==> config.mk <==
export PLATFORM = ihp-sg13g2
export DESIGN_NAME = if_stage_ctrl
export DESIGN_NICKNAME = d
export VERILOG_FILES = /design/src/rtl/if_stage_ctrl.sv
export SDC_FILE = /design/constraint.sdc
export NUM_CORES = 1
export LEC_CHECK = 0
export ABC_AREA = 1
export BUFFER_PORTS_ARGS = -buffer_cell sg13g2_buf_2
export CORE_MARGIN = 20
export CORE_UTILIZATION = 55
export CTS_CLUSTER_DIAMETER = 30
export DETAILED_ROUTE_END_ITERATION = 16
export PLACE_DENSITY_LB_ADDON = 0.12
export RECOVER_POWER = 25
export SETUP_SLACK_MARGIN = 0.5
export SLEW_MARGIN = 10
export SYNTH_ARGS = -nofsm -noshare
export SYNTH_HDL_FRONTEND = slang
export SYNTH_SLANG_ARGS = --single-unit
==> constraint.sdc <==
create_clock -name clk -period 2.4 [get_ports clk]
set_input_delay 0.12 -clock clk [delete_from_list [all_inputs] [get_ports clk]]
set_output_delay 0.12 -clock clk [all_outputs]
set_load 0.05 [all_outputs]
==> src/rtl/if_stage_ctrl.sv <==
// Instruction-fetch stage controller: owns the PC, the fetch handshake to a
// variable-latency instruction memory and the IF/ID pipeline register.
// Stalls from the hazard unit never lose a returned word (it parks in a hold
// buffer), and branch redirects from ID flush IF/ID and steer the next fetch.
module if_stage_ctrl #(
  parameter int                ADDR_W    = 32,
  parameter logic [ADDR_W-1:0] RESET_PC  = '0,
  parameter logic [31:0]       NOP_INSTR = 32'h0000_0000
) (
  input  logic              clk,
  input  logic              rst_n,
  input  logic              PCWrite,
  input  logic              IFIDWrite,
  input  logic              BranchTaken,
  input  logic [ADDR_W-1:0] BranchTarget,
  output logic              ImemReq,
  output logic [ADDR_W-1:0] ImemAddr,
  input  logic              ImemReady,
  input  logic [31:0]       ImemRdata,
  output logic [31:0]       IFIDInstr,
  output logic [ADDR_W-1:0] IFIDPCPlus4,
  output logic              IFIDValid
);

  typedef enum logic [1:0] {
    S_IDLE,
    S_REQ,
    S_HOLD,
    S_DRAIN
  } state_t;

  state_t            state, state_n;
  logic [ADDR_W-1:0] pc, pc_n;
  logic [ADDR_W-1:0] addr_q, addr_n;
  logic [31:0]       instr_q, instr_n;
  logic [ADDR_W-1:0] pcp4_q, pcp4_n;
  logic              valid_q, valid_n;
  logic [31:0]       hold_instr, hold_instr_n;
  logic [ADDR_W-1:0] hold_pcp4, hold_pcp4_n;

  logic              accept;
  logic [ADDR_W-1:0] pc_plus4;

  assign accept   = PCWrite & IFIDWrite;
  assign pc_plus4 = pc + ADDR_W'(4);

  assign ImemReq     = (state == S_REQ) || (state == S_DRAIN);
  assign ImemAddr    = addr_q;
  assign IFIDInstr   = instr_q;
  assign IFIDPCPlus4 = pcp4_q;
  assign IFIDValid   = valid_q;

  // State, PC, fetch address, IF/ID and hold buffer registers
  always_ff @(posedge clk or negedge rst_n) begin
    if (!rst_n) begin
      state      <= S_IDLE;
      pc         <= RESET_PC;
      addr_q     <= RESET_PC;
      instr_q    <= NOP_INSTR;
      pcp4_q     <= '0;
      valid_q    <= 1'b0;
      hold_instr <= '0;
      hold_pcp4  <= '0;
    end else begin
      state      <= state_n;
      pc         <= pc_n;
      addr_q     <= addr_n;
      instr_q    <= instr_n;
      pcp4_q     <= pcp4_n;
      valid_q    <= valid_n;
      hold_instr <= hold_instr_n;
      hold_pcp4  <= hold_pcp4_n;
    end
  end

  // Next-state and datapath decisions; redirect outranks data return and stalls
  always_comb begin
    state_n      = state;
    pc_n         = pc;
    addr_n       = addr_q;
    instr_n      = instr_q;
    pcp4_n       = pcp4_q;
    valid_n      = valid_q;
    hold_instr_n = hold_instr;
    hold_pcp4_n  = hold_pcp4;

    case (state)
      S_IDLE: begin
        addr_n  = pc;
        state_n = S_REQ;
      end

      S_REQ: begin
        if (BranchTaken) begin
          pc_n    = BranchTarget;
          instr_n = NOP_INSTR;
          valid_n = 1'b0;
          if (ImemReady) begin
            addr_n  = BranchTarget;
            state_n = S_REQ;
          end else begin
            // The outstanding fetch cannot be withdrawn: keep asking at the
            // old address and discard whatever comes back.
            state_n = S_DRAIN;
          end
        end else if (ImemReady) begin
          if (accept) begin
            instr_n = ImemRdata;
            pcp4_n  = pc_plus4;
            valid_n = 1'b1;
            pc_n    = pc_plus4;
            addr_n  = pc_plus4;
          end else begin
            hold_instr_n = ImemRdata;
            hold_pcp4_n  = pc_plus4;
            state_n      = S_HOLD;
            // The word is parked, not delivered, so a writable IF/ID sees a bubble.
            if (IFIDWrite) begin
              instr_n = NOP_INSTR;
              valid_n = 1'b0;
            end
          end
        end else if (IFIDWrite) begin
          instr_n = NOP_INSTR;
          valid_n = 1'b0;
        end
      end

      S_HOLD: begin
        if (BranchTaken) begin
          pc_n    = BranchTarget;
          addr_n  = BranchTarget;
          instr_n = NOP_INSTR;
          valid_n = 1'b0;
          state_n = S_REQ;
        end else if (accept) begin
          instr_n = hold_instr;
          pcp4_n  = hold_pcp4;
          valid_n = 1'b1;
          pc_n    = pc_plus4;
          addr_n  = pc_plus4;
          state_n = S_REQ;
        end
      end

      S_DRAIN: begin
        if (BranchTaken) begin
          pc_n    = BranchTarget;
          instr_n = NOP_INSTR;
          valid_n = 1'b0;
        end
        // A redirect landing in the same cycle as the drained return must
        // take effect, so the new fetch uses the already-updated PC.
        if (ImemReady) begin
          addr_n  = pc_n;
          state_n = S_REQ;
        end
      end

      default: begin
        state_n = S_IDLE;
      end
    endcase
  end

endmodule

==> results of run 1 <==
[worst paths after layout]
path / from / endpoint / cells past startpoint
max: pc[3]$_DFFE_PN0P_ / pc[24]$_DFFE_PN0P_ / 15
min: ImemReady / state[1]$_DFFE_PN0P_ / 4
max reg2reg: pc[3]$_DFFE_PN0P_ / pc[24]$_DFFE_PN0P_ / 15
min reg2reg: ImemAddr[5]$_DFFE_PN0P_ / ImemAddr[5]$_DFFE_PN0P_ / 2
max in group asynchronous: rst_n / IFIDInstr[29]$_DFFE_PN0P_ / 4
min in group asynchronous: rst_n / ImemAddr[8]$_DFFE_PN0P_ / 1
[critical path, stage by stage, from the launching register on]
cell and delay [ns]:
sg13g2_dfrbpq_2 0.19, sg13g2_nand2_2 0.06, sg13g2_nor3_2 0.12, sg13g2_nand4_1 0.16, sg13g2_nor3_2 0.12, sg13g2_nand4_1 0.13
sg13g2_buf_2 0.12, sg13g2_nor2_2 0.09, sg13g2_inv_2 0.05, sg13g2_nor3_2 0.11, sg13g2_nand3_1 0.16, sg13g2_buf_1 0.12
sg13g2_xnor2_1 0.12, sg13g2_o21ai_1 0.13, sg13g2_nand2_1 0.07, sg13g2_a22oi_1 0.08
[routing by layer]
metal | wire, µm | up-vias | track usage, % | share of wire (%)
Metal2 | 21300 | 4450 | 28.6 | 50
Metal1 | - | 4906 | - | -
Metal3 | 18800 | 321 | 17.9 | 45
Metal5 | 26 | - | 0 | 0.062
Metal4 | 2090 | 5 | 0.308 | 4.9
[sequential cells by signal, summed over array words and instances, names as in the netlist]
register	flops
IFIDPCPlus4	32
pc	32
IFIDValid	1
IFIDInstr	32
hold_instr	32
state	2
hold_pcp4	32
ImemAddr	32
[final cells by class]
type,count,share of cell area [%]
multi-input combinational,796,31.7
timing repair buffer,386,15.4
clock inverter,3,0.0721
inverter,163,3.98
clock buffer,49,6.64
sequential,195,42.2
[Yosys cell counts, types with 12 or more instances]
| master | number | area [µm²] |
|---|---|---|
| sg13g2_a21oi_1 | 156 | 1420 |
| sg13g2_a21o_1 | 29 | 368 |
| sg13g2_inv_1 | 162 | 882 |
| sg13g2_buf_1 | 76 | 552 |
| sg13g2_nand3_1 | 12 | 109 |
| sg13g2_xnor2_1 | 16 | 232 |
| sg13g2_dfrbpq_1 | 195 | 9550 |
| sg13g2_a22oi_1 | 32 | 347 |
| sg13g2_nand2_1 | 214 | 1550 |
| sg13g2_and2_1 | 13 | 118 |
| sg13g2_o21ai_1 | 178 | 1610 |
| sg13g2_nor3_1 | 17 | 154 |
| sg13g2_nor2_1 | 100 | 726 |
[timing repair]
action / CTS / global route
hold buffers: 34 / 0
pin swaps: 15 / 33
gates resized for setup: 16 / 48
setup endpoints to repair: 39 / 87
endpoints found under the hold margin: 36 / 0
setup buffers: 17 / 22
[stage by stage]
| stage | worst slack (ns) | total power [mW] |
|---|---|---|
| 2_1_floorplan | 0.412 | 9.86 |
| 3_3_place_gp | 0.363 | 11.3 |
| 6_report | 0.431 | 14.6 |
| 5_1_grt | 0.330 | 15.3 |
| 4_1_cts | 0.477 | 14.5 |
| 3_5_place_dp | 0.285 | 11.4 |
[report_power, final]
group	switching, mW	total (mW)	internal (mW)
Combinational	3.23	4.73	1.50
Sequential	0.563	6.91	6.34
Clock	0.998	2.98	1.98
[cells by family after synthesis]
| group | synth area share [%] |
|---|---|
| compound gates | 21.1 |
| xor+xnor | 1.37 |
| buf+inv | 8.16 |
| flops | 52.9 |
| mux | 0.402 |
| simple gates | 16.1 |
==> out/summary.txt, run 1 <==
number of iterations in the first detailed-routing pass: 4
cell area after synthesis: 0.0180 mm²
antenna cells: 0
sequential cell area in the final layout: 0.00956 mm²
layout-stage area growth over the synthesis result: 25.6%
area of the core region: 0.0321 mm²
worst setup skew after layout: 0.00885 ns
max-slew violation count: 0
Die Height: 221 µm
fin cells: 1592
run status: finished with violations
highest clock rate: 508 MHz
pins over their fanout limit: 1
fraction of the yosys area taken by sequential cells: 52.9%
number of antenna violations at the first check in global routing: 0
CTS buffer count: 49
sum of overflow across all layers after global routing: 0
maximum number of pins on one net before global-route repair: 17
Total Wirelength: 42.3 mm
clock tree from TritonCTS: built
last weighted congestion value of the routability-driven placer: 0.522
first-pass GRT wire length: 64.9 mm
total clock sinks: 195
number of register bits inferred by synthesis: 195
number of unique standard cell types used by synthesis: 27
wire length per cell: 26.5 µm
required time of the worst setup path: 2.64 ns
count of buffers from port buffering: 167
post-route worst hold slack: 0.0335 ns
Mean Syn Cell Area: 14.6 µm²
most instantiated flip-flop cell in the synthesis netlist: sg13g2_dfrbpq_1
clock root buffer: sg13g2_buf_8
top-level I/O count: 168
most common cell after layout, fill and taps aside: sg13g2_nand2_1
Leakage Power: 754 nW
number of failing hold endpoints at the final stage: 0
VDD IR-drop max: 15900 µV
Post-Place Cells: 1467
unrepaired setup endpoints after global routing: yes
number of vias after detailed routing: 9682
Setup Total Neg Slack: 0 ns
Post-route DRC: 0
top library cells by usage in the layout, fill and taps aside: sg13g2_nand2_1 (198), sg13g2_dfrbpq_1 (191), sg13g2_buf_2 (181)
critical path arrival: 2.21 ns
utilization of the core after routing: 70.5%
crit share post-route: 82.1%
Clock Pin Slew Worst Setup and Hold Paths: 0.03 ns
via count of the first global-routing pass: 9491
number of filler instances in the final layout: 1511
reg-to-reg setup timing slack: 0.43 ns
starting density of the core: 56.1%
final net count: 1661
P per Cell Area: 645 mW/mm²
Detail Route Antenna Nets: 0
Die X: 221 µm
syn_nets: 1302
ratio of cells with drive above 1 in the final layout: 18.3%
post-placement cell area: 0.0201 mm²
CTS Buffer Depth: 3
cells after synthesis: 1232
GRT Total Usage: 11.4%
max_cap viols: 0
std cell rows: 47
via/cell ratio: 6.08
violations in the final reports: fanout limit
number of levels the H-tree was split into: 5
Die Area: 0.0489 mm²
Post-DP HPWL: 31.5 mm
Least-Margin Pin Slew: 0.339 ns
synthesis warning total: 1
CP endpoint kind: flop
Slew Limit Headroom: 86.5%
area used by multi-input combinational logic: 0.00719 mm²
Worst Setup Start Kind: flop
CP max FO: 3
Well Taps: 0
worst hold path class: in -> reg
1st-iter DRT viols: 555
fin area: 0.0227 mm²
min cycle time layout: 1.97 ns
total of endpoints with negative setup slack in the final report: 0
classification of the worst setup path: reg -> reg
clock insertion delay at the later pin of the skew report: 0.38 ns
Note: power is estimated with default switching activity, not from simulation.
==> run 2, diff against run 1 <==
--- a/config.mk
+++ b/config.mk
@@ -8,7 +8,7 @@
 export ABC_AREA = 1
 export BUFFER_PORTS_ARGS = -buffer_cell sg13g2_buf_2
 export CORE_MARGIN = 20
-export CORE_UTILIZATION = 55
+export CORE_UTILIZATION = 52
 export CTS_CLUSTER_DIAMETER = 30
 export DETAILED_ROUTE_END_ITERATION = 16
 export PLACE_DENSITY_LB_ADDON = 0.12
==> constraint.sdc (replaced) <==
create_clock -name clk -period 1.6 [get_ports clk]
set_input_delay 0.08 -clock clk [delete_from_list [all_inputs] [get_ports clk]]
set_output_delay 0.08 -clock clk [all_outputs]
set_load 0.05 [all_outputs]
==> run 2 against run 1 <==
Against the previous run:
- the run ends with fanout limit, setup timing unresolved
- die area grew 4.7%
- cell area increased by 20%
- clock-buffer cell count up 1
- sequential cell count unchanged
- sequential share of layout area shrank 7.2 points
- global-route usage decreased by 0.17 points
- combinational power is 120% higher
- critical path depth rose by 2
- core utilization grew 11 points
- worst hold slack got worse by 0.0042 ns
- clock power is 52% higher
- largest cell class unchanged
==> out/summary.txt, run 2 (synthesized netlist as in run 1, its figures left out) <==
required time of the worst setup path: 1.85 ns (-0.79 ns)
pins over their fanout limit: 1 (unchanged)
CTS Buffer Depth: 3 (unchanged)
R2R depth: 17 (+2)
VDD IR-drop max: 29800 µV (+88%)
reg-to-reg setup timing slack: -0.43 ns (-0.86 ns)
capture point of the worst reg-to-reg path: pc[20]$_DFFE_PN0P_
number of antenna violations at the first check in global routing: 0 (unchanged)
last weighted congestion value of the routability-driven placer: 0.536 (+2.6%)
Total Wirelength: 51.0 mm (+21%)
Buffers & Inverters on Critical Path: 5 (+2)
number of stages on the worst hold path: 5 (+1)
area of the core region: 0.0337 mm² (+4.8%)
worst setup skew after layout: 0.0184 ns (+0.00954 ns)
final worst slack: -0.429 ns (-0.860 ns)
1st-iter DRT viols: 665 (+20%)
Detail Route Antenna Nets: 0 (unchanged)
final net count: 1834 (+10%)
antenna cells: 0 (unchanged)
ratio of cells with drive above 1 in the final layout: 33.8% (+15 points)
total Metal4 wirelength after detailed routing: 3.73 mm (+78%)
Post-route DRC: 0 (unchanged)
number of levels the H-tree was split into: 5 (unchanged)
violations in the final reports: fanout limit, setup timing
CTS buffer count: 49 (unchanged)
Leakage Power: 716 nW (-5.0%)
most common cell after layout, fill and taps aside: sg13g2_buf_2
clock insertion delay at the later pin of the skew report: 0.38 ns (about the same)
via count of the first global-routing pass: 10053 (+5.9%)
Hold Path Origin: BranchTarget[14]
max_cap viols: 0 (unchanged)
DRT Metal2 WL: 26.4 mm (+24%)
clock root buffer: sg13g2_buf_8
GRT Total Usage: 11.2% (-0.17 points)
layout-stage area growth over the synthesis result: 51.3%
first-pass GRT wire length: 67.7 mm (+4.4%)
Worst Setup Start Kind: flop
Least-Margin Pin Slew: 0.356 ns (+0.0163 ns)
Well Taps: 0 (unchanged)
number of filler instances in the final layout: 1141 (-24%)
highest clock rate: 493 MHz (-3.0%)
count of buffers from port buffering: 167 (unchanged)
Post-DP HPWL: 31.7 mm (+0.48%)
Die Height: 226 µm (+2.3%)
P per Cell Area: 920 mW/mm² (+43%)
Clock Pin Slew Worst Setup and Hold Paths: 0.03 ns (about the same)
largest incremental delay on the critical path: 0.19 ns (about the same)
starting density of the core: 53.5% (-2.6 points)
Slew Limit Headroom: 85.8% (-0.65 points)
Setup Total Neg Slack: -19.20 ns (-19.20 ns)
CP max FO: 3 (unchanged)
max-slew violation count: 0 (unchanged)
total of endpoints with negative setup slack in the final report: 71 (+71)
crit share post-route: 127% (+45 points)
final total power: 25.1 mW (+72%)
top library cells by usage in the layout, fill and taps aside: sg13g2_buf_2 (223), sg13g2_dfrbpq_1 (191), sg13g2_buf_1 (191)
wire length per cell: 28.9 µm (+8.8%)
min cycle time layout: 2.03 ns (+0.0599 ns)
WL Metal3: 20.7 mm (+10%)
unrepaired setup endpoints after global routing: yes
std cell rows: 48 (+2.1%)
utilization of the core after routing: 81.0% (+11 points)
critical path arrival: 2.28 ns (+0.07 ns)
via/cell ratio: 6.18 (+1.6%)
CP endpoint kind: flop
number of failing hold endpoints at the final stage: 0 (unchanged)
reg2reg start: pc[3]$_DFFE_PN0P_
Die X: 226 µm (+2.3%)
delay-heaviest family, CP: simple AND/OR/NAND/NOR gates
clock tree from TritonCTS: built
sum of overflow across all layers after global routing: 0 (unchanged)
number of vias after detailed routing: 10909 (+13%)
total clock sinks: 195 (unchanged)
run status: finished with violations
maximum number of pins on one net before global-route repair: 17 (unchanged)
ordered cell list for the critical path: nand2_2, nor3_2, nand4_1, nor3_2, nand4_1, buf_4, nor2_2, buf_1, inv_2, nor3_2, buf_2, nand2_2, xnor2_1, o21ai_1, buf_1, nand2_2, a22oi_1
worst min-delay path endpoint: pc[14]$_DFFE_PN0P_
worst setup slack after placement: -0.246 ns (-0.531 ns)
number of iterations in the first detailed-routing pass: 5 (+1)
Die Area: 0.0512 mm² (+4.7%)
Worst path slowest cell: sg13g2_dfrbpq_1
top-level I/O count: 168 (unchanged)
worst hold path class: in -> reg
classification of the worst setup path: reg -> reg
-- run 2: cell count changes in the layout (fill, tap and decap cells not counted), moves of 9 or more --
| cell | delta |
|---|---|
| sg13g2_buf_4 | +12 |
| sg13g2_a21oi_1 | -72 |
| sg13g2_nand2_2 | +22 |
| sg13g2_inv_1 | -12 |
| sg13g2_buf_16 | +42 |
| sg13g2_dlygate4sd3_1 | +9 |
| sg13g2_buf_1 | +24 |
| sg13g2_buf_8 | +45 |
| sg13g2_a21oi_2 | +72 |
| sg13g2_nor2_1 | -52 |
| sg13g2_buf_2 | +42 |
| sg13g2_nand2_1 | -22 |
| sg13g2_nor2_2 | +52 |
-- run 2: tightest hold or removal path: stages --
cell and delay (ns):
sg13g2_buf_2 0.06, sg13g2_nand2_1 0.06, sg13g2_o21ai_1 0.07, sg13g2_nand2_1 0.04
sg13g2_a22oi_1 0.06
-- run 2: worst max-delay path by stage --
stage / startpoint / endpoint / slack (ns) / cells past startpoint
2_1_floorplan: pc[2]$_DFFE_PN0P_ / ImemAddr[31]$_DFFE_PN0P_ / -0.39 / 17
3_3_place_gp: pc[3]$_DFFE_PN0P_ / ImemAddr[31]$_DFFE_PN0P_ / -0.19 / 17
3_5_place_dp: pc[5]$_DFFE_PN0P_ / ImemAddr[31]$_DFFE_PN0P_ / -0.25 / 17
4_1_cts: pc[3]$_DFFE_PN0P_ / ImemAddr[20]$_DFFE_PN0P_ / -0.19 / 15
5_1_grt: pc[5]$_DFFE_PN0P_ / pc[20]$_DFFE_PN0P_ / -0.52 / 17
6_report: pc[3]$_DFFE_PN0P_ / pc[20]$_DFFE_PN0P_ / -0.43 / 17
-- run 2: through the flow --
step | std cells | instance area [µm²] | hold WS (ns)
after floorplan | 1232 | 18400 | 0.177
after global placement | 1532 | 20800 | 0.273
after detailed placement | 1532 | 20800 | 0.277
after CTS | 1691 | 24600 | 0.00656
after global routing | 1766 | 27300 | 0.0244
final | 1766 | 27300 | 0.0292
-- run 2: what timing repair did --
action                                 CTS  global route
pin swaps                               53            82
endpoints found under the hold margin   72             2
gates cloned                             0             0
hold buffers                            41             2
resized for setup                      207           275
setup endpoints to repair              190           191
setup buffers                           65            73
-- run 2: where the power goes --
part	internal, mW	switching [mW]	total (mW)
logic	4.24	5.95	10.2
registers	9.51	0.891	10.4
clock network	2.98	1.54	4.52
-- run 2: per-layer routing --
metal,share of wire [%],vias up,track usage [%]
Metal5,0.34,-,0
Metal4,7.3,14,0.583
Metal3,41,528,17.4
Metal2,52,5106,28.2
Metal1,-,5261,-
-- run 2: final cells by class --
cell class / instances / area, µm² / area share, %
inverters: 163 / 998 / 3.66
flip-flops and latches: 195 / 9560 / 35.0
clock inverters: 3 / 16.3 / 0.0598
multi-input cells: 796 / 7890 / 28.9
clock buffers: 50 / 1510 / 5.54
repair buffers: 559 / 7320 / 26.8
==> run 3, diff against run 2 <==
==> constraint.sdc (replaced) <==
create_clock -name clk -period 1.6 [get_ports clk]
set_input_delay 0.08 -clock clk [delete_from_list [all_inputs] [get_ports clk]]
set_output_delay 0.08 -clock clk [all_outputs]
set_load 0.005 [all_outputs]
==> run 3 against run 2 <==
Against the previous run:
- non-clock buffer count up 31
- largest cell class unchanged
- critical path type unchanged
- largest power group unchanged
- clock power grew 1%
- register-to-register slack gained 0.08 ns
- wire length is 4.5% higher
- the run still ends with fanout limit, setup timing unresolved
==> out/summary.txt, run 3 (synthesized netlist as in run 1, its figures left out) <==
run status: finished with violations
violations in the final reports: fanout limit, setup timing
number of levels the H-tree was split into: 5 (unchanged)
Buffers & Inverters on Critical Path: 15 (+10)
fin area: 0.0273 mm² (-0.14%)
Die Area: 0.0512 mm² (unchanged)
crit share post-route: 122% (-5.3 points)
worst setup slack after placement: -0.275 ns (-0.0285 ns)
highest clock rate: 514 MHz (+4.3%)
GRT Total Usage: 11.7% (+0.41 points)
capture point of the worst reg-to-reg path: ImemAddr[4]$_DFFE_PN0P_
Detail Route Antenna Nets: 0 (unchanged)
last weighted congestion value of the routability-driven placer: 0.538 (+0.50%)
Slew Limit Headroom: 89.7% (+3.9 points)
WL Metal3: 21.4 mm (+3.4%)
capturing element of the worst setup path: ImemAddr[4]$_DFFE_PN0P_
number of filler instances in the final layout: 1197 (+4.9%)
layout-stage area growth over the synthesis result: 51.0%
1st-iter DRT viols: 736 (+11%)
pins over their fanout limit: 1 (unchanged)
clock tree from TritonCTS: built
CP max FO: 2 (-1)
largest incremental delay on the critical path: 0.19 ns (about the same)
CTS buffer count: 49 (unchanged)
final total power: 24.0 mW (-4.6%)
via/cell ratio: 6.19 (+0.18%)
most common cell after layout, fill and taps aside: sg13g2_buf_2
sum of overflow across all layers after global routing: 0 (unchanged)
via count of the first global-routing pass: 10123 (+0.70%)
clock insertion delay at the later pin of the skew report: 0.38 ns (about the same)
area of the core region: 0.0337 mm² (unchanged)
Post-route DRC: 0 (unchanged)
ratio of cells with drive above 1 in the final layout: 32.6% (-1.3 points)
Clock Pin Slew Worst Setup and Hold Paths: 0.03 ns (about the same)
Worst path slowest cell: sg13g2_dfrbpq_2
maximum number of pins on one net before global-route repair: 17 (unchanged)
library cell appearing most often on the critical path: sg13g2_buf_1
VDD IR-drop max: 13800 µV (-54%)
Die X: 226 µm (unchanged)
CTS Buffer Depth: 3 (unchanged)
Least-Margin Pin Slew: 0.259 ns (-0.0971 ns)
Post-Place Cells: 1533 (+0.065%)
unrepaired setup endpoints after global routing: yes
classification of the worst setup path: reg -> reg
wire length per cell: 29.7 µm (+2.7%)
required time of the worst setup path: 1.84 ns (about the same)
R2R depth: 21 (+4)
critical path depth in cells: 21 (+4)
std cell rows: 48 (unchanged)
ordered cell list for the critical path: nand2_2, buf_1, buf_1, buf_1, buf_1, buf_2, buf_2, buf_1, buf_1, buf_1, buf_1, buf_1, buf_1, buf_1, buf_2, buf_2, xnor2_1, nand2_1, o21ai_1, a21oi_2, a22oi_1
Worst Setup Start Kind: flop
max-slew violation count: 0 (unchanged)
top-level I/O count: 168 (unchanged)
fin cells: 1797 (+1.8%)
antenna cells: 0 (unchanged)
worst hold path class: in -> reg
critical path arrival: 2.19 ns (-0.09 ns)
number of iterations in the first detailed-routing pass: 5 (unchanged)
DRT Metal2 WL: 28.0 mm (+6.1%)
reg2reg start: pc[2]$_DFFE_PN0P_
top library cells by usage in the layout, fill and taps aside: sg13g2_buf_2 (222), sg13g2_buf_1 (221), sg13g2_dfrbpq_1 (191)
number of stages on the worst hold path: 5 (unchanged)
Die Height: 226 µm (unchanged)
Well Taps: 0 (unchanged)
Total Wirelength: 53.3 mm (+4.5%)
Post-DP HPWL: 32.0 mm (+1.1%)
total clock sinks: 195 (unchanged)
total Metal4 wirelength after detailed routing: 3.86 mm (+3.6%)
min cycle time layout: 1.95 ns (-0.0842 ns)
max_cap viols: 0 (unchanged)
first-pass GRT wire length: 69.8 mm (+3.0%)
starting density of the core: 53.5% (unchanged)
P per Cell Area: 879 mW/mm² (-4.4%)
reg-to-reg setup timing slack: -0.35 ns (+0.08 ns)
CP endpoint kind: flop
origin of the worst setup path: pc[2]$_DFFE_PN0P_
total of endpoints with negative setup slack in the final report: 84 (+18%)
count of buffers from port buffering: 167 (unchanged)
worst setup skew after layout: 0.00914 ns (-0.00925 ns)
number of antenna violations at the first check in global routing: 0 (unchanged)
Leakage Power: 704 nW (-1.7%)
final net count: 1865 (+1.7%)
delay-heaviest family, CP: buffers and inverters
final worst slack: -0.345 ns (+0.0842 ns)
post-placement cell area: 0.0208 mm² (unchanged)
number of failing hold endpoints at the final stage: 0 (unchanged)
clock root buffer: sg13g2_buf_8
number of vias after detailed routing: 11121 (+1.9%)
==> run 3: repair_timing <==
item	4_1_cts	5_1_grt
gates cloned	0	0
hold endpoints to repair	74	0
pin swaps	53	70
setup endpoints to repair	191	192
setup buffers	86	85
resized for setup	272	183
hold buffers	40	0
==> run 3: worst min path at each step <==
| stage | start | end | slack, ns |
|---|---|---|---|
| floorplan | rst_n | IFIDInstr[0]$_DFFE_PN0P_ | 0.18 |
| global placement | ImemRdata[5] | hold_instr[5]$_DFFE_PN0P_ | 0.27 |
| detailed placement | ImemRdata[5] | hold_instr[5]$_DFFE_PN0P_ | 0.27 |
| CTS | BranchTaken | state[1]$_DFFE_PN0P_ | 0.009 |
| global route | IFIDWrite | IFIDInstr[0]$_DFFE_PN0P_ | 0.02 |
| finish | BranchTarget[19] | pc[19]$_DFFE_PN0P_ | 0.02 |
==> run 3: layout make-up <==
type / instances / area, µm² / area share [%]
Clock buffer: 50 / 1510 / 5.54
Clock inverter: 3 / 16.3 / 0.0599
Inverter: 163 / 945 / 3.47
Multi-Input combinational cell: 796 / 7800 / 28.6
Sequential cell: 195 / 9560 / 35.1
Timing Repair Buffer: 590 / 7420 / 27.2
==> run 3: metrics by stage <==
stage	setup TNS [ns]	utilization (%)	hold slack, ns
2_1_floorplan	-15.41	-	0.177
4_1_cts	-12.84	74.9	0.00949
6_report	-21.11	80.9	0.0244
3_5_place_dp	-9.11	61.6	0.274
3_3_place_gp	-4.14	61.6	0.268
5_1_grt	-30.20	80.9	0.0238
==> run 3: where the power goes <==
| group | internal (mW) | switching [mW] |
|---|---|---|
| sequential | 9.51 | 0.911 |
| combinational | 4.46 | 4.51 |
| clock | 2.98 | 1.59 |
| total | 17.0 | 7.01 |
==> run 3: metal layers <==
metal / share of wire, % / vias up / global-route usage [%]
Metal4: 7.2 / 8 / 0.488
Metal3: 40 / 517 / 17.7
Metal1: - / 5326 / -
Metal2: 52 / 5270 / 29.8
Metal5: 0.066 / - / 0
==> run 3: worst reg2reg max path, stage by stage (launching register included) <==
cell and delay, ns:
sg13g2_dfrbpq_2 0.19, sg13g2_nand2_2 0.06, sg13g2_buf_1 0.08, sg13g2_buf_1 0.07, sg13g2_buf_1 0.07, sg13g2_buf_1 0.07
sg13g2_buf_2 0.08, sg13g2_buf_2 0.08, sg13g2_buf_1 0.07, sg13g2_buf_1 0.07, sg13g2_buf_1 0.06, sg13g2_buf_1 0.06
sg13g2_buf_1 0.07, sg13g2_buf_1 0.08, sg13g2_buf_1 0.06, sg13g2_buf_2 0.07, sg13g2_buf_2 0.08, sg13g2_xnor2_1 0.11
sg13g2_nand2_1 0.08, sg13g2_o21ai_1 0.08, sg13g2_a21oi_2 0.13, sg13g2_a22oi_1 0.09
